This design was run with a modified .lib file in place of the original IHP SG13G2 PDK's. Gate delays, capacitances and power were changed (see the excerpt below), so these are not the results of the original IHP SG13G2. The PDK's .lef, .gds and wire RC files are unchanged.

### src/rtl/alu_cmd_sequencer.sv
// Command sequencer for a combinational ALU: queues {a, b, mode, chain} commands,
// issues them one at a time on registered ALU lines and returns each result on a valid/ready channel.
module alu_cmd_sequencer #(
    parameter int DATA_WIDTH = 100,
    parameter int FIFO_DEPTH = 4,
    parameter int CNT_WIDTH  = 16
) (
    input  logic                  clk,
    input  logic                  rst_n,
    input  logic                  cmd_valid,
    output logic                  cmd_ready,
    input  logic [DATA_WIDTH-1:0] cmd_a,
    input  logic [DATA_WIDTH-1:0] cmd_b,
    input  logic [1:0]            cmd_mode,
    input  logic                  cmd_chain,
    output logic [DATA_WIDTH-1:0] alu_a,
    output logic [DATA_WIDTH-1:0] alu_b,
    output logic [1:0]            alu_mode,
    input  logic [DATA_WIDTH-1:0] alu_result,
    output logic                  rsp_valid,
    input  logic                  rsp_ready,
    output logic [DATA_WIDTH-1:0] rsp_data,
    output logic [1:0]            rsp_mode,
    output logic                  busy,
    output logic [CNT_WIDTH-1:0]  ops_done
);
    localparam int              PTR_W    = $clog2(FIFO_DEPTH);
    localparam int              ENT_W    = 2 * DATA_WIDTH + 3;
    localparam logic [PTR_W:0]  FULL_CNT = (PTR_W + 1)'(FIFO_DEPTH);

    typedef enum logic [1:0] {S_IDLE, S_ISSUE, S_CAPTURE, S_RESPOND} state_t;

    state_t                r_state;
    state_t                w_next;
    logic [ENT_W-1:0]      r_mem [FIFO_DEPTH];
    logic [PTR_W-1:0]      r_wr_ptr;
    logic [PTR_W-1:0]      r_rd_ptr;
    logic [PTR_W:0]        r_count;
    logic [DATA_WIDTH-1:0] r_alu_a;
    logic [DATA_WIDTH-1:0] r_alu_b;
    logic [1:0]            r_alu_mode;
    logic [DATA_WIDTH-1:0] r_rsp_data;
    logic [1:0]            r_rsp_mode;
    logic                  r_rsp_valid;
    logic [DATA_WIDTH-1:0] r_last;
    logic [CNT_WIDTH-1:0]  r_ops;

    logic                  w_push;
    logic                  w_pop;
    logic                  w_empty;
    logic [DATA_WIDTH-1:0] w_head_a;
    logic [DATA_WIDTH-1:0] w_head_b;
    logic [1:0]            w_head_mode;
    logic                  w_head_chain;

    assign cmd_ready = (r_count != FULL_CNT);
    assign w_empty   = (r_count == '0);
    assign w_push    = cmd_valid && cmd_ready;
    assign w_pop     = (r_state == S_ISSUE);
    assign {w_head_a, w_head_b, w_head_mode, w_head_chain} = r_mem[r_rd_ptr];

    always_ff @(posedge clk) begin
        if (w_push) begin
            r_mem[r_wr_ptr] <= {cmd_a, cmd_b, cmd_mode, cmd_chain};
        end
    end

    always_ff @(posedge clk or negedge rst_n) begin
        if (!rst_n) begin
            r_wr_ptr <= '0;
            r_rd_ptr <= '0;
            r_count  <= '0;
        end else begin
            if (w_push) r_wr_ptr <= r_wr_ptr + PTR_W'(1);
            if (w_pop)  r_rd_ptr <= r_rd_ptr + PTR_W'(1);
            case ({w_push, w_pop})
                2'b10:   r_count <= r_count + (PTR_W + 1)'(1);
                2'b01:   r_count <= r_count - (PTR_W + 1)'(1);
                default: r_count <= r_count;
            endcase
        end
    end

    always_ff @(posedge clk or negedge rst_n) begin
        if (!rst_n) r_state <= S_IDLE;
        else        r_state <= w_next;
    end

    always_comb begin
        w_next = r_state;
        case (r_state)
            // Leaving IDLE on the accepting edge lets a lone command issue on the next edge.
            S_IDLE:    if (!w_empty || w_push) w_next = S_ISSUE;
            S_ISSUE:   w_next = S_CAPTURE;
            S_CAPTURE: w_next = S_RESPOND;
            S_RESPOND: if (rsp_ready) w_next = w_empty ? S_IDLE : S_ISSUE;
            default:   w_next = S_IDLE;
        endcase
    end

    always_ff @(posedge clk or negedge rst_n) begin
        if (!rst_n) begin
            r_alu_a     <= '0;
            r_alu_b     <= '0;
            r_alu_mode  <= '0;
            r_rsp_data  <= '0;
            r_rsp_mode  <= '0;
            r_rsp_valid <= 1'b0;
            r_last      <= '0;
            r_ops       <= '0;
        end else begin
            case (r_state)
                S_ISSUE: begin
                    r_alu_a    <= w_head_chain ? r_last : w_head_a;
                    r_alu_b    <= w_head_b;
                    r_alu_mode <= w_head_mode;
                end
                S_CAPTURE: begin
                    r_rsp_data  <= alu_result;
                    r_rsp_mode  <= r_alu_mode;
                    r_last      <= alu_result;
                    r_rsp_valid <= 1'b1;
                end
                S_RESPOND: begin
                    if (rsp_ready) begin
                        r_rsp_valid <= 1'b0;
                        r_ops       <= r_ops + CNT_WIDTH'(1);
                    end
                end
                default: ;
            endcase
        end
    end

    assign alu_a     = r_alu_a;
    assign alu_b     = r_alu_b;
    assign alu_mode  = r_alu_mode;
    assign rsp_valid = r_rsp_valid;
    assign rsp_data  = r_rsp_data;
    assign rsp_mode  = r_rsp_mode;
    assign ops_done  = r_ops;
    assign busy      = !w_empty || (r_state != S_IDLE);
endmodule

### config.mk
export PLATFORM = ihp-sg13g2
export DESIGN_NAME = alu_cmd_sequencer
export DESIGN_NICKNAME = d
export VERILOG_FILES = /design/src/rtl/alu_cmd_sequencer.sv
export SDC_FILE = /design/constraint.sdc
export NUM_CORES = 1
export LEC_CHECK = 0
export BUFFER_PORTS_ARGS = -buffer_cell sg13g2_buf_2
export CAP_MARGIN = 30
export CORE_UTILIZATION = 62
export DETAILED_ROUTE_END_ITERATION = 10
export LIB_FILES = /design/modified/sg13g2_stdcell_typ_1p20V_25C.lib
export PLACE_DENSITY = 0.92
export SETUP_SLACK_MARGIN = 0.05
export SLEW_MARGIN = 0
export SYNTH_ARGS = -nofsm -noshare
export SYNTH_HDL_FRONTEND = slang
export SYNTH_SLANG_ARGS = --single-unit
### constraint.sdc
create_clock -name clk -period 3.4 [get_ports clk]
set_input_delay 0.17 -clock clk [delete_from_list [all_inputs] [get_ports clk]]
set_output_delay 0.17 -clock clk [all_outputs]
set_load 0.02 [all_outputs]
### ihp-sg13g2_excerpts/config.mk
# From ihp-sg13g2/config.mk (excerpt)
# A value set with ?= is a default, which the design's own settings replace.
export DONT_USE_CELLS += \
sg13g2_lgcp_1 \
sg13g2_sighold \
sg13g2_slgcp_1 \
sg13g2_dfrbp_2
export MIN_ROUTING_LAYER    ?= Metal2
export MAX_ROUTING_LAYER    ?= Metal5
### ihp-sg13g2_excerpts/tech.lef
# From ihp-sg13g2/lef/sg13g2_tech.lef (excerpt)
LAYER Metal1
  TYPE ROUTING ;
  DIRECTION HORIZONTAL ;
  PITCH 0.42 ;
  WIDTH 0.16 ;
END Metal1
LAYER Metal2
  TYPE ROUTING ;
  DIRECTION VERTICAL ;
  PITCH 0.48 ;
  WIDTH 0.20 ;
END Metal2
LAYER Metal3
  TYPE ROUTING ;
  DIRECTION HORIZONTAL ;
  PITCH 0.42 ;
  WIDTH 0.20 ;
END Metal3
LAYER Metal4
  TYPE ROUTING ;
  DIRECTION VERTICAL ;
  PITCH 0.48 ;
  WIDTH 0.20 ;
END Metal4
LAYER Metal5
  TYPE ROUTING ;
  DIRECTION HORIZONTAL ;
  PITCH 0.42 ;
  WIDTH 0.20 ;
END Metal5
# From ihp-sg13g2/lef/sg13g2_stdcell.lef (excerpt)
SITE CoreSite
  CLASS CORE ;
  SIZE 0.48 BY 3.78 ;
END CoreSite
### ihp-sg13g2_excerpts/setRC.tcl
# From ihp-sg13g2/setRC.tcl (excerpt)
# kohm/um and pF/um, for estimates until the routed wires are extracted.
set_layer_rc -layer Metal2 -resistance 2.53519E-03 -capacitance 1.69121E-04
set_layer_rc -layer Metal3 -resistance 1.54329E-03 -capacitance 1.82832E-04
set_layer_rc -layer Metal4 -resistance 6.31424E-04 -capacitance 1.66454E-04
set_layer_rc -layer Metal5 -resistance 6.84051E-04 -capacitance 8.57431E-05
set_wire_rc -signal -resistance 2.07259E-03 -capacitance 1.73072E-04
set_wire_rc -clock -resistance 2.48603E-03 -capacitance 1.44812E-04
### ihp-sg13g2_excerpts/modified/cells.lib
/* modified .lib (not the original values) */
/* Excerpt of the modified library that the flow read. Cells: for some kinds of gate, the type with
   the most instances after synthesis of the first run. It also covers part of the worst setup path
   after synthesis of the first run. Delay tables are given for some arcs of that path, cut to the
   rows and columns near its slews and loads. Of an arc's conditions, only those that set its delay
   on the path are kept. The other tables are samples, cut to their first index points. Other cells,
   attributes and tables are omitted. */
/* /design/modified/sg13g2_stdcell_typ_1p20V_25C.lib (modified) */
library (sg13g2_stdcell_typ_1p20V_25C) {
  delay_model : table_lookup;
  capacitive_load_unit (1,pf);
  leakage_power_unit : "1pW";
  time_unit : "1ns";
  voltage_unit : "1V";
  nom_voltage : 1.2;
  power_lut_template (POWER_7x7ds1) {
    variable_1 : input_transition_time;
    variable_2 : total_output_net_capacitance;
  }
  lu_table_template (TIMING_DELAY_7x7ds1) {
    variable_1 : input_net_transition;
    variable_2 : total_output_net_capacitance;
  }
  power_lut_template (passive_POWER_7x1ds1) {
    variable_1 : input_transition_time;
  }
  cell (sg13g2_a21oi_1) {
    area : 9.072;
    cell_leakage_power : 232.388;
    pin (Y) {
      direction : "output";
      function : "!((A1*A2)+B1)";
      max_capacitance : 0.3;
      timing () {
        related_pin : "A1";
        timing_sense : negative_unate;
        timing_type : combinational;
        cell_rise (TIMING_DELAY_7x7ds1) {
          index_1 ("0.0186, 0.0966");
          index_2 ("0.001, 0.0234");
          values ( \
            "0.0572304, 0.218018", \
            "0.0886303, 0.257618" \
          );
        }
      }
    }
    pin (A1) {
      direction : "input";
      capacitance : 0.00355643;
    }
    pin (A2) {
      direction : "input";
      capacitance : 0.0035984;
    }
    pin (B1) {
      direction : "input";
      capacitance : 0.00339638;
    }
  }
  cell (sg13g2_and4_1) {
    area : 14.5152;
    cell_leakage_power : 232.421;
    pin (X) {
      direction : "output";
      function : "(A*B*C*D)";
      max_capacitance : 0.3;
      timing () {
        related_pin : "A";
        timing_sense : positive_unate;
        timing_type : combinational;
        cell_rise (TIMING_DELAY_7x7ds1) {
          index_1 ("0.0186, 0.0966, 0.174");
          index_2 ("0.001, 0.0234, 0.039");
          values ( \
            "0.158158, 0.273343, 0.336683", \
            "0.199965, 0.316104, 0.379331", \
            "0.234111, 0.351524, 0.415172" \
          );
        }
      }
    }
    pin (A) {
      direction : "input";
      capacitance : 0.00272524;
    }
    pin (B) {
      direction : "input";
      capacitance : 0.00287016;
    }
    pin (C) {
      direction : "input";
      capacitance : 0.00286487;
    }
    pin (D) {
      direction : "input";
      capacitance : 0.00287402;
    }
  }
  cell (sg13g2_buf_1) {
    area : 7.2576;
    cell_leakage_power : 277.999;
    pin (X) {
      direction : "output";
      function : "A";
      max_capacitance : 0.3;
      internal_power () {
        related_pin : "A";
        rise_power (POWER_7x7ds1) {
          index_1 ("0.0186, 0.0966");
          index_2 ("0.001, 0.0234");
          values ( \
            "0.00605729, 0.00649189", \
            "0.00576963, 0.00612586" \
          );
        }
      }
    }
    pin (A) {
      direction : "input";
      capacitance : 0.00235393;
    }
  }
  cell (sg13g2_buf_2) {
    area : 9.072;
    pin (X) {
      direction : "output";
      function : "A";
      max_capacitance : 0.6;
      timing () {
        related_pin : "A";
        timing_sense : positive_unate;
        timing_type : combinational;
        cell_rise (TIMING_DELAY_7x7ds1) {
          index_1 ("0.0186, 0.0966");
          index_2 ("0.001, 0.0468");
          values ( \
            "0.0756922, 0.170373", \
            "0.126236, 0.222376" \
          );
        }
      }
    }
    pin (A) {
      direction : "input";
      capacitance : 0.00272403;
    }
  }
  cell (sg13g2_buf_8) {
    area : 23.5872;
    pin (X) {
      direction : "output";
      function : "A";
      max_capacitance : 2.4;
      timing () {
        related_pin : "A";
        timing_sense : positive_unate;
        timing_type : combinational;
        cell_rise (TIMING_DELAY_7x7ds1) {
          index_1 ("0.0186, 0.0966, 0.174");
          index_2 ("0.001, 0.1872");
          values ( \
            "0.075425, 0.17376", \
            "0.126466, 0.226388", \
            "0.159673, 0.262246" \
          );
        }
      }
    }
    pin (A) {
      direction : "input";
      capacitance : 0.00890841;
    }
  }
  cell (sg13g2_dfrbpq_1) {
    area : 48.9888;
    cell_leakage_power : 1138.45;
    pin (Q) {
      direction : "output";
      function : "IQ";
      max_capacitance : 0.3;
      timing () {
        related_pin : "CLK";
        timing_sense : non_unate;
        timing_type : rising_edge;
        cell_rise (TIMING_DELAY_7x7ds1) {
          index_1 ("0.0186, 0.0966, 0.174");
          index_2 ("0.001, 0.0234");
          values ( \
            "0.214147, 0.303532", \
            "0.26562, 0.355792", \
            "0.300786, 0.390793" \
          );
        }
      }
    }
    pin (CLK) {
      direction : "input";
      capacitance : 0.00404373;
      internal_power () {
        rise_power (passive_POWER_7x1ds1) {
          index_1 ("0.0186, 0.0966");
          values ( \
            "0.0104945, 0.0101275" \
          );
        }
      }
    }
    pin (D) {
      direction : "input";
      capacitance : 0.00207265;
    }
    pin (RESET_B) {
      direction : "input";
      capacitance : 0.00742652;
    }
    ff (IQ,IQN) {
      clear : "RESET_B'";
      clocked_on : "CLK";
      next_state : "D";
    }
  }
  cell (sg13g2_inv_1) {
    area : 5.4432;
    cell_leakage_power : 127.266;
    pin (Y) {
      direction : "output";
      function : "!(A)";
      max_capacitance : 0.3;
      timing () {
        related_pin : "A";
        timing_sense : negative_unate;
        timing_type : combinational;
        cell_rise (TIMING_DELAY_7x7ds1) {
          index_1 ("0.0186, 0.0966");
          index_2 ("0.001, 0.0234");
          values ( \
            "0.0180969, 0.0747093", \
            "0.0350534, 0.112094" \
          );
        }
      }
    }
    pin (A) {
      direction : "input";
      capacitance : 0.00283878;
    }
  }
  cell (sg13g2_mux2_1) {
    area : 18.144;
    cell_leakage_power : 379.362;
    pin (X) {
      direction : "output";
      function : "(!S*A0)+(S*A1)";
      max_capacitance : 0.3;
      internal_power () {
        related_pin : "S";
        rise_power (POWER_7x7ds1) {
          index_1 ("0.0186, 0.0966");
          index_2 ("0.001, 0.0234, 0.039");
          values ( \
            "0.0109829, 0.0114434, 0.0114767", \
            "0.0108724, 0.0113095, 0.0113802" \
          );
        }
      }
    }
    pin (A0) {
      direction : "input";
      capacitance : 0.00419863;
    }
    pin (A1) {
      direction : "input";
      capacitance : 0.00435576;
    }
    pin (S) {
      direction : "input";
      capacitance : 0.00762597;
    }
  }
  cell (sg13g2_mux4_1) {
    area : 38.1024;
    pin (X) {
      direction : "output";
      function : "(A0*(!S0*!S1))+(A1*(S0*!S1))+(A2*(!S0*S1))+(A3*(S0*S1))";
      max_capacitance : 0.3;
      timing () {
        related_pin : "S0";
        timing_sense : negative_unate;
        timing_type : combinational;
        when : "(A2 * !A3 * S1)";
        cell_fall (TIMING_DELAY_7x7ds1) {
          index_1 ("0.174, 0.3294");
          index_2 ("0.001, 0.0234");
          values ( \
            "0.241507, 0.316572", \
            "0.276069, 0.350956" \
          );
        }
      }
    }
    pin (A0) {
      direction : "input";
      capacitance : 0.00420142;
    }
    pin (A1) {
      direction : "input";
      capacitance : 0.00416721;
    }
    pin (A2) {
      direction : "input";
      capacitance : 0.00419939;
    }
    pin (A3) {
      direction : "input";
      capacitance : 0.00429264;
    }
    pin (S0) {
      direction : "input";
      capacitance : 0.0124557;
    }
    pin (S1) {
      direction : "input";
      capacitance : 0.00757726;
    }
  }
  cell (sg13g2_nand2_1) {
    area : 7.2576;
    cell_leakage_power : 200.677;
    pin (Y) {
      direction : "output";
      function : "!(A*B)";
      max_capacitance : 0.3;
      timing () {
        related_pin : "A";
        timing_sense : negative_unate;
        timing_type : combinational;
        cell_rise (TIMING_DELAY_7x7ds1) {
          index_1 ("0.0186, 0.0966");
          index_2 ("0.001, 0.0234, 0.039");
          values ( \
            "0.034077, 0.13029, 0.195144", \
            "0.0655584, 0.194269, 0.261437" \
          );
        }
      }
    }
    pin (A) {
      direction : "input";
      capacitance : 0.00334768;
    }
    pin (B) {
      direction : "input";
      capacitance : 0.00345462;
    }
  }
  cell (sg13g2_nor2b_1) {
    area : 9.072;
    cell_leakage_power : 184.966;
    pin (Y) {
      direction : "output";
      function : "!(A+!B_N)";
      max_capacitance : 0.3;
      timing () {
        related_pin : "A";
        timing_sense : negative_unate;
        timing_type : combinational;
        cell_rise (TIMING_DELAY_7x7ds1) {
          index_1 ("0.0186, 0.0966");
          index_2 ("0.001, 0.0234");
          values ( \
            "0.0476847, 0.226919", \
            "0.078643, 0.274536" \
          );
        }
      }
    }
    pin (A) {
      direction : "input";
      capacitance : 0.00344971;
    }
    pin (B_N) {
      direction : "input";
      capacitance : 0.0026738;
    }
  }
  cell (sg13g2_o21ai_1) {
    area : 9.072;
    cell_leakage_power : 164.632;
    pin (Y) {
      direction : "output";
      function : "!((A1+A2)*B1)";
      max_capacitance : 0.3;
      timing () {
        related_pin : "A1";
        timing_sense : negative_unate;
        timing_type : combinational;
        cell_rise (TIMING_DELAY_7x7ds1) {
          index_1 ("0.0186, 0.0966");
          index_2 ("0.001, 0.0234");
          values ( \
            "0.0701836, 0.234808", \
            "0.100116, 0.268834" \
          );
        }
      }
    }
    pin (A1) {
      direction : "input";
      capacitance : 0.00357384;
    }
    pin (A2) {
      direction : "input";
      capacitance : 0.00354104;
    }
    pin (B1) {
      direction : "input";
      capacitance : 0.00340221;
    }
  }
  cell (sg13g2_or2_1) {
    area : 9.072;
    cell_leakage_power : 190.726;
    pin (X) {
      direction : "output";
      function : "(A+B)";
      max_capacitance : 0.3;
      timing () {
        related_pin : "A";
        timing_sense : positive_unate;
        timing_type : combinational;
        cell_rise (TIMING_DELAY_7x7ds1) {
          index_1 ("0.0186, 0.0966");
          index_2 ("0.001, 0.0234, 0.039");
          values ( \
            "0.0766587, 0.166384, 0.225453", \
            "0.127201, 0.217638, 0.276779" \
          );
        }
      }
    }
    pin (A) {
      direction : "input";
      capacitance : 0.00303656;
    }
    pin (B) {
      direction : "input";
      capacitance : 0.00282546;
    }
  }
  cell (sg13g2_tiehi) {
    area : 7.2576;
    cell_leakage_power : 117.294;
    pin (L_HI) {
      direction : "output";
      function : "1";
    }
  }
  cell (sg13g2_xnor2_1) {
    area : 14.5152;
    cell_leakage_power : 358.371;
    pin (Y) {
      direction : "output";
      function : "!(A^B)";
      max_capacitance : 0.3;
      timing () {
        related_pin : "A";
        timing_sense : non_unate;
        timing_type : combinational;
        cell_rise (TIMING_DELAY_7x7ds1) {
          index_1 ("0.0186, 0.0966, 0.174");
          index_2 ("0.001, 0.0234");
          values ( \
            "0.0451488, 0.154724", \
            "0.0680084, 0.181424", \
            "0.0822092, 0.204485" \
          );
        }
      }
    }
    pin (A) {
      direction : "input";
      capacitance : 0.0059591;
    }
    pin (B) {
      direction : "input";
      capacitance : 0.00539361;
    }
  }
}
The following results are with the modified .lib, not the original.
; Use of the excerpt's cells after synthesis of the first run
[synth_cell_usage]
columns = cell, count, area_um2
row1 = dfrbpq_1, 1142, 55945.2
row2 = mux2_1, 1016, 18434.3
row3 = buf_1, 231, 1676.5
row4 = mux4_1, 203, 7734.8
row5 = nand2_1, 112, 812.9
row6 = o21ai_1, 103, 934.4
row7 = a21oi_1, 102, 925.3
row8 = nor2b_1, 102, 925.3
row9 = buf_2, 70, 635.0
row10 = buf_8, 48, 1132.2
row11 = xnor2_1, 18, 261.3
row12 = and4_1, 3, 43.5
row13 = inv_1, 3, 16.3
row14 = or2_1, 1, 9.1
row15 = tiehi, 1, 7.3
row16 = other types (14), 107, 2433.1
row17 = total, 3262, 91926.6

; Cell delays on the worst setup path before layout of the first run
; No wires, ideal clock.
[synth_path_start]
path_type = reg-to-reg
launch_clk_at_ns = 0.0000
[synth_arcs]
columns = cell, arc, edge_in_out, input_slew_ns, load_pF, cell_delay_ns
row1 = dfrbpq_1, CLK -> Q, rise -> rise, 0.0000, 0.0028, 0.2089
row2 = buf_2, A -> X, rise -> rise, 0.0328, 0.0307, 0.1464
row3 = buf_8, A -> X, rise -> rise, 0.0986, 0.1119, 0.1869
row4 = buf_4, A -> X, rise -> rise, 0.0945, 0.0794, 0.2382
row5 = buf_4, A -> X, rise -> rise, 0.1276, 0.1484, 0.3248
row6 = mux4_1, S0 -> X, rise -> fall, 0.2190, 0.0043, 0.2625
row7 = mux2_1, A1 -> X, fall -> fall, 0.0422, 0.0021, 0.1025
[synth_capture]
arrival_ns = 1.4703
t_required_ns = 3.2326
setup_slack_ns = 1.7622

The following results are with the modified .lib, not the original.
==> results of run 1 <==
## metal layers
layer | vias up | part of all wire (%)
Metal3 | 2278 | 37
Metal2 | 18500 | 54
Metal5 | - | 0.29
Metal1 | 15800 | -
Metal4 | 32 | 8.9
## critical path, cell delays in order, from the launching register on
cell	delay [ns]
sg13g2_dfrbpq_1	0.62
sg13g2_buf_2	0.36
sg13g2_buf_2	0.39
sg13g2_buf_2	0.44
sg13g2_mux4_1	0.24
sg13g2_nor2b_1	0.23
sg13g2_a21oi_1	0.13
sg13g2_o21ai_1	0.24
## final cells by class
| type | instances | area (µm²) | area share [%] |
|---|---|---|---|
| multi-input combinational | 1692 | 30400 | 26.3 |
| tie | 812 | 5890 | 5.09 |
| timing repair buffer | 1347 | 14100 | 12.2 |
| clock buffer | 208 | 9410 | 8.13 |
| inverter | 3 | 16.3 | 0.0141 |
| sequential | 1142 | 55900 | 48.3 |
## Yosys cell counts
library cell        n  area [µm²]
sg13g2_a21o_1       2        25.4
sg13g2_a21oi_1    102         925
sg13g2_a21oi_2      1        14.5
sg13g2_and2_1       1        9.07
sg13g2_and3_1       2        25.4
sg13g2_and4_1       3        43.5
sg13g2_buf_1      231        1680
sg13g2_buf_16      32        1450
sg13g2_buf_2       70         635
sg13g2_buf_4       43         624
sg13g2_buf_8       48        1130
sg13g2_dfrbpq_1  1142       55900
sg13g2_inv_1        3        16.3
sg13g2_mux2_1    1016       18400
sg13g2_mux4_1     203        7730
sg13g2_nand2_1    112         813
sg13g2_nand2b_1     2        18.1
sg13g2_nand3_1      6        54.4
sg13g2_nand4_1      5        54.4
sg13g2_nor2_1       3        21.8
sg13g2_nor2_2       1        10.9
sg13g2_nor2b_1    102         925
sg13g2_nor3_1       2        18.1
sg13g2_nor3_2       2        32.7
sg13g2_o21ai_1    103         934
sg13g2_or2_1        1        9.07
sg13g2_tiehi        1        7.26
sg13g2_xnor2_1     18         261
sg13g2_xor2_1       5        72.6
## logic make-up after synthesis
kind of cell / synth area share, %
xor+xnor: 0.363
flops: 60.9
compound gates: 2.07
simple gates: 2.21
other cells: 0.00789
mux: 28.5
buf+inv: 6.02
## power breakdown
part,total (mW),internal (mW),switching [mW]
logic,21.8,11.9,9.96
registers,30.1,26.1,3.99
clock network,14.8,9.41,5.34
total,66.7,47.4,19.3
## placed cells by master (no fill, tap or decap)
cell type | Yosys | routed
sg13g2_mux4_1 | 203 | 203
sg13g2_a21oi_1 | 102 | 102
sg13g2_dlygate4sd3_1 | 0 | 305
sg13g2_buf_16 | 32 | 207
sg13g2_mux2_1 | 1016 | 1016
sg13g2_nor3_1 | 2 | 2
sg13g2_nand2_1 | 112 | 112
sg13g2_nor3_2 | 2 | 2
sg13g2_and4_1 | 3 | 3
sg13g2_buf_2 | 70 | 678
sg13g2_buf_4 | 43 | 20
sg13g2_nand4_1 | 5 | 5
sg13g2_a21o_1 | 2 | 2
sg13g2_or2_1 | 1 | 1
sg13g2_and3_1 | 2 | 2
sg13g2_buf_8 | 48 | 15
sg13g2_a21oi_2 | 1 | 1
sg13g2_nand3_1 | 6 | 6
sg13g2_tiehi | 1 | 812
sg13g2_nor2b_1 | 102 | 102
sg13g2_xnor2_1 | 18 | 18
sg13g2_dfrbpq_1 | 1142 | 1142
sg13g2_nand2b_1 | 2 | 2
sg13g2_nor2_2 | 1 | 1
sg13g2_xor2_1 | 5 | 5
sg13g2_o21ai_1 | 103 | 103
sg13g2_buf_1 | 231 | 330
sg13g2_nor2_1 | 3 | 3
sg13g2_and2_1 | 1 | 1
sg13g2_inv_1 | 3 | 3
## registers in the layout, indices dropped and copies added (netlist names)
name and count:
alu_a 100, alu_b 100, alu_mode 2, ops_done 16, r_count 3, r_last 100, r_mem 812, r_rd_ptr 2
r_state 2, r_wr_ptr 2, rsp_mode 2, rsp_valid 1
## how the worst max path moves through the flow
stage                 from         to  depth (start not counted)
6_report       r_rd_ptr[0]   alu_a[9]                          7
3_3_place_gp    r_state[0]   alu_b[7]                          4
5_1_grt        r_rd_ptr[0]   alu_a[9]                          7
4_1_cts        r_rd_ptr[0]  alu_a[13]                          7
2_1_floorplan  r_rd_ptr[0]  alu_b[51]                          6
3_5_place_dp    r_state[0]   alu_b[2]                          4
## repair_timing
action,CTS,global route
hold endpoints to repair,919,0
hold buffers,305,0
resized for setup,0,0
==> results.txt, run 1 <==
- Status: finished with violations
* Violated checks: fanout limit
- Excluding fillers, the count of instances in the completed layout stands at 5204.
* Metal2 usage: 47.1%
- Area of the mapped netlist: 0.0919 mm²
* Mean area per synthesized cell: 28.2 µm²
- Placeable core region: 0.147 mm²
- DRT Metal2 WL: 131000 µm
- Detailed-route DRC error count: 0
- For this run, global-route usage on Metal3 was measured as 22.2%.
* Element type at the critical path start: flop
- Clock Root Buffer: sg13g2_buf_16
* Area growth syn-to-layout: 26.0%
- Cell count after synthesis: 3262
- Final layout net count: 5497
- Wire length per cell after detailed routing: 46.5 µm
- The number of antenna violations at the first check in global routing came to 3.
- In this run the critical register-to-register path is launched from r_rd_ptr[0].
- Final non-filler cell area: 0.116 mm²
* Type of destination of the critical path: flop
- Max frequency: 346 MHz
- The number of hold-slack violations in the final timing report was 0.
* Final GP Congestion: 0.584
- Wire length of the first global-routing pass: 342000 µm
- Die H: 420 µm
* Sequential element share of the synthesized area: 60.9%
- The path with the worst hold slack has its endpoint at r_last[73].
* Ant. Diodes: 0
- Hold path cells: 3
- Global routing finished with a remaining overflow of 0.
* Clock insertion delay at the later pin of the skew report: 0.61 ns
- Clock Sink Count: 1142
* Instance area at placement: 0.101 mm²
* Min cycle time layout: 2.89 ns
- Most used routing layer: Metal2
- The die covers 0.176 mm².
- Timing analysis after detailed placement gives a worst setup slack of 0.656 ns.
- Along the worst path, the maximum fanout reaches 8.
- The H-tree was split into 5 levels.
- DR vias: 36600
* Final Util: 78.9%
- Share of cells above drive strength 1: 17.8%
- Setup repair after global routing left no endpoint under its margin.
- Setup slack of the most critical reg-to-reg path: 0.51 ns
* Power Density: 576 mW/mm²
- Setup slack on the critical path of the routed design comes to 0.508 ns.
- The count of nets left with antenna violations once routing finished came out at 0.
- Worst clock skew: 0.0331 ns
- The worst path uses 85.0% of the clock period.
- Clock transition at path regs: 0.04 ns
- TritonCTS built the clock tree.
- Amount of wire on Metal4 after detailed routing: 21500 µm
- The worst hold path belongs to the class primary input to flop.
* CTS Buffer Depth: 4
- Total wire length: 242000 µm
- Top-level port count: 630
- Entering global routing, the biggest net connects 17 pins.
- Number of buffer cells added on primary ports: 629
- In this run the horizontal extent of the chip is 420 µm.
- Pins over their fanout limit: 1
* Synth Warn #: 1
- The via count of the first global-routing pass came to 36700.
* Std cell rows: 101
- Number of distinct library cells after synthesis: 29
- Post-CTS timing repair inserted 0 buffers for setup.
* Critical path class: flop to flop
- Layout filler cell count: 4234
- The first TritonRoute pass finished after 5 iterations.
* GR Util Metal4: 2.15%
- Across all hold checks on the routed design, the worst slack comes to 0.298 ns.
- The startpoint identified for the worst hold timing path is alu_result[73].
- R2R Path End: alu_a[9]
* Pins Over Slew Limit: 0
- In this run, synthesis produced a sequential element count of 1142.
- TritonCTS created 192 clock buffers.
- The detailed router finished its first iteration with 3545 violations.
- For the worst setup path, the data required time is 3.75 ns.
* Total power consumption of the routed design: 66.7 mW
- Detailed placement ended at an HPWL of 136000 µm.
- Pin slew with the least headroom to its limit: 1.42 ns
* Worst voltage drop across the vdd grid: 0.00995 V
* Worst-case headroom to the max-slew limit: 43.5%
* Number of endpoints failing setup at the final stage: 0
- Static power due to leakage: 6640 nW
- Counting cells, the worst reg-to-reg path comes to 7.
- Including well taps, the total number of placed cells is 4691.
- Dividing the detail-routed via count by the number of cells gives 7.03.
- In the detailed route, the total length drawn on Metal3 is 88700 µm.
- For this configuration, the core starts out at a cell density of 62.6%.
- Count of max-cap constraint violations: 0
- Data arrival, critical path: 3.25 ns
- Total negative setup slack: 0 ns
- Aggregate global-route resource usage: 17.2%
- The design received a total of 0 well taps at floorplan.
(Power assumes the default switching activity.)
==> run 2, diff against run 1 <==
--- a/config.mk
+++ b/config.mk
@@ -6,8 +6,8 @@
 export NUM_CORES = 1
 export LEC_CHECK = 0
 export BUFFER_PORTS_ARGS = -buffer_cell sg13g2_buf_2
-export CAP_MARGIN = 30
 export CORE_UTILIZATION = 62
+export CTS_BUF_LIST = sg13g2_buf_16
 export DETAILED_ROUTE_END_ITERATION = 10
 export LIB_FILES = /design/modified/sg13g2_stdcell_typ_1p20V_25C.lib
 export PLACE_DENSITY = 0.92
The following results are with the modified .lib, not the original.
==> run 2 against run 1 <==
  * The run still ends with fanout limit unresolved
  * Wire length hardly changed
  * Flip-flop and latch count stayed put
  * Die area stayed put
  * Final cell count stayed put
  * Critical path type unchanged
==> results.txt, run 2 (synthesized netlist as in run 1, its figures left out) <==
* Number of buffer cells added on primary ports: 629
- For this run, the detailed router's first-pass iteration total came to 5.
- The critical path crosses 7 cells after its start point.
- Share of cells above drive strength 1: 17.8%
- Most numerous cell on the critical path: sg13g2_buf_2
- The worst pin sits at a relative slew slack of 46.5%.
* Final ANT Viol Nets: 0
* Worst clock skew: 0.0329 ns
* Ratio of routed vias to standard cells: 7.06
* Detailed router's first-iteration violation count: 3543
- Buffers inserted during post-CTS setup optimization: 0
- Dividing total power by cell area gives a power density of 576 mW/mm².
- R2R Path End: alu_a[9]
* Critical path's top delay family: buffers and inverters
- The setup path with the least slack is of type flop to flop.
- CP Launch Point: r_rd_ptr[0]
- Worst Hold Slack: 0.298 ns
- The flow ran to the end, but the final reports show violations.
* Clock tree from TritonCTS: done
* Clock transition at path regs: 0.04 ns
* Crit share post-route: 84.8%
- Slowest cell on crit path: sg13g2_dfrbpq_1
* Total negative setup slack: 0 ns
* Detailed placer's ending HPWL: 136000 µm
- The first global-routing pass estimated 342000 µm of wire.
- Number of cells on the worst reg-to-reg path: 7
- DR vias: 36700
- Termination of the worst setup path: alu_a[9]
- The number of clock buffers added by TritonCTS is 192.
- Worst Setup Slack post-DPL: 0.656 ns
- In this run, post-CTS repair resized a total of 0 instances.
- The worst hold path belongs to the class primary input to flop.
* Number of antenna violations at the first check in global routing: 3
* Data arrival, critical path: 3.24 ns
* Cts hold-fix bufs: 305
- In this run the core area contains 101 standard-cell rows.
- In this design, the stage delay of the slowest critical-path cell is 0.60 ns.
- The clock drives 1142 sinks.
- Wire length per cell after detailed routing: 46.5 µm
* Top reg by flops: r_mem
* Data required time at the worst endpoint: 3.75 ns
- Counting along the longest clock path gives a buffer depth of 4.
- Placeable core region: 0.147 mm²
* Final GP Congestion: 0.584
- Summed over all layers, the global routing overflow is 0.
* Pins over their fanout limit: 1
- The checks that failed: fanout limit.
* Final layout net count: 5497
- Pins Over Slew Limit: 0
- The H-tree was split into 5 levels.
- Max FO, Critical Path: 8
- STA classifies the critical path startpoint as a flop.
- In the layout the commonest cells are 1142 x sg13g2_dfrbpq_1, 1016 x sg13g2_mux2_1, 812 x sg13g2_tiehi.
- The via count of the first global-routing pass was 36600.
* Area growth syn-to-layout: 26.0%
- Count of buffering cells on the critical path with inverters included: 3
- Cells along the critical path: buf_2 > buf_2 > buf_2 > mux4_1 > nor2b_1 > a21oi_1 > o21ai_1
- Clock insertion delay at the later pin of the skew report: 0.61 ns
- Total wire length: 242000 µm
* Final WS setup: 0.517 ns
* Final Util: 78.9%
* Static power due to leakage: 6640 nW
- Entering global routing, the biggest net connects 17 pins.
- 0 antenna diodes ended up in the layout.
- IR analysis of the VDD net gives a maximum drop of 0.00995 V.
* Largest register FFs: 812
* Clock Root Buffer: sg13g2_buf_16
* Type of destination of the critical path: flop
* Horizontal die dimension: 420 µm
- Unrepaired setup endpoints after global routing: false
* FF-to-FF Start: r_rd_ptr[0]
- The flow inserted 0 tap cells.
- For the pin with the worst max-slew slack, the measured transition is 1.34 ns.
- Based on the critical path, the design can be clocked at up to 347 MHz.
- Detailed-route DRC error count: 0
- Once the floorplan was initialized, standard cells occupied 62.6% of the core.
* Top-level port count: 630
- Leaving out fill and tap cells, the most frequent cell in the layout is sg13g2_dfrbpq_1.
- Aggregate global-route resource usage: 17.2%
- Die H: 420 µm
* Setup slack of the most critical reg-to-reg path: 0.52 ns
* Number of endpoints with negative hold slack in the final report: 0
- The routed design could run at a clock period as short as 2.88 ns.
- Die Area: 0.176 mm²
* Count of max-cap constraint violations: 0
- Number of endpoints failing setup at the final stage: 0
==> run 2: layout make-up <==
class	count	area, µm²
fill	4245	30900
clock inverter	1	10.9
multi-input combinational	1692	30400
timing repair buffer	1347	14100
clock buffer	207	9390
inverter	3	16.3
sequential	1142	55900
tie	812	5890
==> run 2: metal layers <==
metal,GRT usage [%],routed length [µm]
Metal3,22.2,88800
Metal5,0.136,729
Metal2,47.1,132000
Metal4,2.11,20200
==> run 2: per-stage QoR <==
step / instance area, µm² / std cells / total power, mW
after floorplan: 97800 / 4073 / 44.6
after detailed placement: 101000 / 4691 / 49.5
after global routing: 116000 / 5204 / 68.3
after global placement: 101000 / 4691 / 48.7
after CTS: 116000 / 5204 / 64.7
final: 116000 / 5204 / 66.7
==> run 2: worst register-to-register path, stage by stage (launching register included) <==
cell,delay (ns)
sg13g2_dfrbpq_1,0.60
sg13g2_buf_2,0.36
sg13g2_buf_2,0.40
sg13g2_buf_2,0.45
sg13g2_mux4_1,0.24
sg13g2_nor2b_1,0.23
sg13g2_a21oi_1,0.12
sg13g2_o21ai_1,0.24
==> run 2: worst min-delay path by stage <==
stage                    from      endpoint  cells past startpoint  slack, ns
4_1_cts        alu_result[83]    r_last[83]                      3       0.19
2_1_floorplan           rst_n      alu_a[0]                      0       0.30
3_3_place_gp     ops_done[15]  ops_done[15]                      1       0.35
6_report       alu_result[73]    r_last[73]                      3       0.30
3_5_place_dp     ops_done[15]  ops_done[15]                      1       0.36
5_1_grt        alu_result[60]    r_last[60]                      3       0.17
==> run 2: where the power goes <==
part / total [mW] / switching, mW / internal, mW
logic: 21.9 / 9.98 / 11.9
registers: 30.1 / 4.00 / 26.1
clock network: 14.7 / 5.34 / 9.39
==> run 3, diff against run 2 <==
--- a/config.mk
+++ b/config.mk
@@ -5,12 +5,13 @@
 export SDC_FILE = /design/constraint.sdc
 export NUM_CORES = 1
 export LEC_CHECK = 0
+export ABC_AREA = 1
 export BUFFER_PORTS_ARGS = -buffer_cell sg13g2_buf_2
-export CORE_UTILIZATION = 62
+export CORE_UTILIZATION = 58
 export CTS_BUF_LIST = sg13g2_buf_16
 export DETAILED_ROUTE_END_ITERATION = 10
 export LIB_FILES = /design/modified/sg13g2_stdcell_typ_1p20V_25C.lib
-export PLACE_DENSITY = 0.92
+export PLACE_DENSITY = 0.87
 export SETUP_SLACK_MARGIN = 0.05
 export SLEW_MARGIN = 0
 export SYNTH_ARGS = -nofsm -noshare
==> constraint.sdc (replaced) <==
create_clock -name clk -period 2.7 [get_ports clk]
set_input_delay 0.135 -clock clk [delete_from_list [all_inputs] [get_ports clk]]
set_output_delay 0.135 -clock clk [all_outputs]
set_load 0.02 [all_outputs]
The following results are with the modified .lib, not the original.
==> run 3 against run 2 <==
  * The run still ends with fanout limit unresolved
  * First-iteration DRC count increased by 52%
  * Area after synthesis increased by 0.16%
  * Sequential power increased by 20%
  * Clock skew decreased by 0.0074 ns
  * Non-clock buffer count increased by 347
  * Clock power increased by 26%
  * Worst setup slack got worse by 0.45 ns
  * Design area increased by 4.0%
  * Final cell count increased by 48%
  * Register-to-register slack got worse by 0.45 ns
  * Power increased by 20%
  * Combinational power increased by 16%
==> results.txt, run 3 <==
- Std cell rows: 105
- Clock transition at path regs: 0.04 ns
- Most numerous cell in the Yosys netlist: sg13g2_o21ai_1
- Dominant combinational cell family by area after synthesis: compound AO/OA/AOI/OAI gates
* Final Util: 76.3%
- Final ANT Viol Nets: 0
- After detailed routing, the average wire length per cell comes to 34.9 µm.
- Largest net degree at the start of global routing: 17
- Largest cells by area after synthesis: sg13g2_dfrbpq_1 61%, sg13g2_o21ai_1 12%, sg13g2_nand2_1 8.1%, sg13g2_a21oi_1 4.0%, sg13g2_inv_1 3.1%
- Cell type with the largest total area after synthesis: sg13g2_dfrbpq_1
* Top library cells by usage in the layout, fill and taps aside: 1229 x sg13g2_o21ai_1, 1141 x sg13g2_dfrbpq_1, 1025 x sg13g2_nand2_1
* Placeable core region: 0.158 mm²
- Among cell families on the critical path, the largest total delay comes from simple AND/OR/NAND/NOR gates.
* TritonRoute pass-1 iters: 5
* Cells along the critical path: nand2_1 > nor3_2 > nand4_1 > nor3_2 > nand3_1 > buf_2 > nor3_2 > nand3_1 > xnor2_1
- Status: finished with violations
- Critical path class: flop to flop
- STA puts the critical path data required time at 3.12 ns.
- After layout, the worst path uses 97.5% of the clock period.
- At the end of the flow, the number of nets in the layout was 8000.
* Critical path's largest stage delay: 0.37 ns
- Min cycle time layout: 2.63 ns
- Final WS setup: 0.0672 ns
- TritonCTS created 192 clock buffers.
- The worst setup path is captured at a flop.
* Largest register FFs: 812
* Count of buffering cells on the critical path with inverters included: 1
- Clock Sink Count: 1142
* Most numerous cell on the critical path: sg13g2_nor3_2
* Element type at the critical path start: flop
- Number of distinct library cells after synthesis: 25
- Worst clock skew: 0.0255 ns
- Slowest cell on crit path: sg13g2_dfrbpq_1
- Counting flops per register, the top entry is r_mem.
- Most frequent cells after synthesis: 1229 x sg13g2_o21ai_1, 1142 x sg13g2_dfrbpq_1, 1027 x sg13g2_nand2_1, 529 x sg13g2_inv_1, 410 x sg13g2_a21oi_1
- Leading cell type in the layout, fill and taps excluded: sg13g2_o21ai_1
* Pin slew with the least headroom to its limit: 0.866 ns
- The number of antenna violations at the first check in global routing came to 4.
- Power Density: 664 mW/mm²
* Die Area: 0.188 mm²
- The post-route netlist has 12.8% of its cells at a drive strength greater than 1.
- Static power due to leakage: 7420 nW
- For the worst-skew pair, the clock arrives at the later sink with an insertion delay of 0.62 ns.
- Using the TritonRoute via totals, the vias-per-cell ratio works out to 6.72.
- After routing the design area is 0.120 mm².
- The number of hold-slack violations in the final timing report is 0.
- At the placement stage, the worst setup path has a slack of -0.568 ns.
- Num tapcells: 0
- Simple-Gate Fraction of Synth Area: 11.2%
- The die is 433 µm wide.
- The top cell type by area accounts for 60.8% of the synthesized area.
- Post-synthesis compound-gate area fraction: 18.5%
- The path class of the tightest hold or removal check is primary input to flop.
- Number of endpoints failing setup at the final stage: 0
- Wire length of the first global-routing pass: 388000 µm
- Global route total overflow: 0
- Of the total synthesized cell area, the portion taken by XOR and XNOR cells is 0.300%.
- VDD sags by at most 0.0417 V.
- Of all nets on the critical path, the largest fanout is 6.
* Synth Warn #: 1
- Detailed placer's ending HPWL: 164000 µm
* Clock Root Buffer: sg13g2_buf_16
- The tool flagged a number of max-cap violations equal to 0.
* Detailed-route DRC error count: 0
- Worst-case headroom to the max-slew limit: 65.5%
- Layout filler cell count: 5435
- Summing every instance area after synthesis gives 0.0921 mm².
* Via count of the first global-routing pass: 48000
- Sequential element share of the synthesized area: 60.8%
* Pins Over Slew Limit: 0
- Cell count after synthesis: 5427
- At the worst endpoint, the arrival time is 3.05 ns.
- In this run the deepest clock path goes through 4 buffers.
- In the synthesized netlist, mux cells make up 1.97% of the area.
- The area growth from synthesis to layout is 30.8%.
- Die H: 433 µm
* Detailed router's first-iteration violation count: 5380
- Unrepaired setup endpoints after global routing: true
- In this run the mean area of a mapped cell was 17.0 µm².
- Initial cell density of the core: 58.3%
* Instance area at placement: 0.106 mm²
- TritonCTS built the clock tree.
* Max frequency: 380 MHz
* Final GP Congestion: 0.613
- Violated checks: fanout limit
* Aggregate global-route resource usage: 17.6%
- Port buffering added 629 buffers.
- H-tree lvl count: 5
- For this block, the routed nets add up to 269000 µm of wire.
- Pins over their fanout limit: 1
- DR vias: 51800
- Top-level port count: 630
- For this run, the leading register cell type out of synthesis is sg13g2_dfrbpq_1.
- #FFs+latches synth: 1142
==> run 3: cell count changes after synthesis, sizes merged, moves of 97 or more <==
cell and delta:
a21oi +307, nand2 +917, nor2b -97, nand2b +99, a22oi +200, nand3 +102, nor2 +106, mux4 -203
mux2 -916, inv +526, o21ai +1126
==> run 3: layer usage <==
metal | track usage [%] | vias to the layer above | share of wire [%] | wire, µm
Metal5 | 0.00900 | - | 0.29 | 777
Metal4 | 3.92 | 111 | 14 | 38800
Metal3 | 23.1 | 4498 | 37 | 99800
Metal2 | 46.3 | 24500 | 48 | 129000
Metal1 | - | 22700 | - | -
==> run 3: logic make-up after synthesis <==
group | count (synthesis)
XOR/XNOR | 19
AO/OA/AOI/OAI | 1839
other | 1
buffers and inverters | 962
flip-flops | 1142
AND/OR/NAND/NOR | 1364
multiplexers | 100
==> run 3: repair_timing <==
item | CTS | global route
setup buffers | 8 | 5
gates resized for setup | 1 | 67
cloned | 0 | 0
hold endpoints to repair | 919 | 0
hold buffers | 305 | 0
endpoints found under the setup margin | 102 | 241
pin swaps | 4 | 4
==> run 3: area by class of cell <==
cell class | count | area [µm²] | area share [%]
Inverter | 529 | 2880 | 2.39
Multi-Input combinational cell | 3322 | 29500 | 24.5
Sequential cell | 1142 | 55900 | 46.4
Tie cell | 812 | 5890 | 4.89
Timing Repair Buffer | 1694 | 16800 | 14.0
Clock inverter | 1 | 10.9 | 0.00904
Antenna cell | 2 | 10.9 | 0.00904
Clock buffer | 207 | 9390 | 7.80
==> run 3: power by group <==
group          switching (mW)  internal, mW
clock network            6.66          11.8
logic                    15.9          9.44
registers                3.99          32.2
==> run 3: final timing paths <==
check / slack, ns / from / endpoint / cells past startpoint
hold reg to reg: 0.37 / r_wr_ptr[0] / r_wr_ptr[0] / 1
setup / recovery: 0.07 / ops_done[0] / ops_done[15] / 9
setup reg to reg: 0.07 / ops_done[0] / ops_done[15] / 9
hold / removal: 0.26 / alu_result[0] / r_last[0] / 3
max in group asynchronous: 1.11 / rst_n / alu_a[54] / 5
min in group asynchronous: 0.43 / rst_n / r_last[12] / 2
==> run 3: through the flow <==
step                hold slack [ns]  power (mW)  TNS [ns]  instances
floorplan                     0.268        50.1         0       6238
global placement              0.348        57.1    -34.31       7178
detailed placement            0.351        58.3    -44.68       7181
CTS                           0.160        77.5         0       7702
global route                  0.146        82.7   -0.0154       7707
finish                        0.264        80.0         0       7709
==> run 3: tightest hold or removal path, delay by kind of cell <==
kind     cells  cell delay [ns]
mux          1             0.08
buf+inv      2             0.58
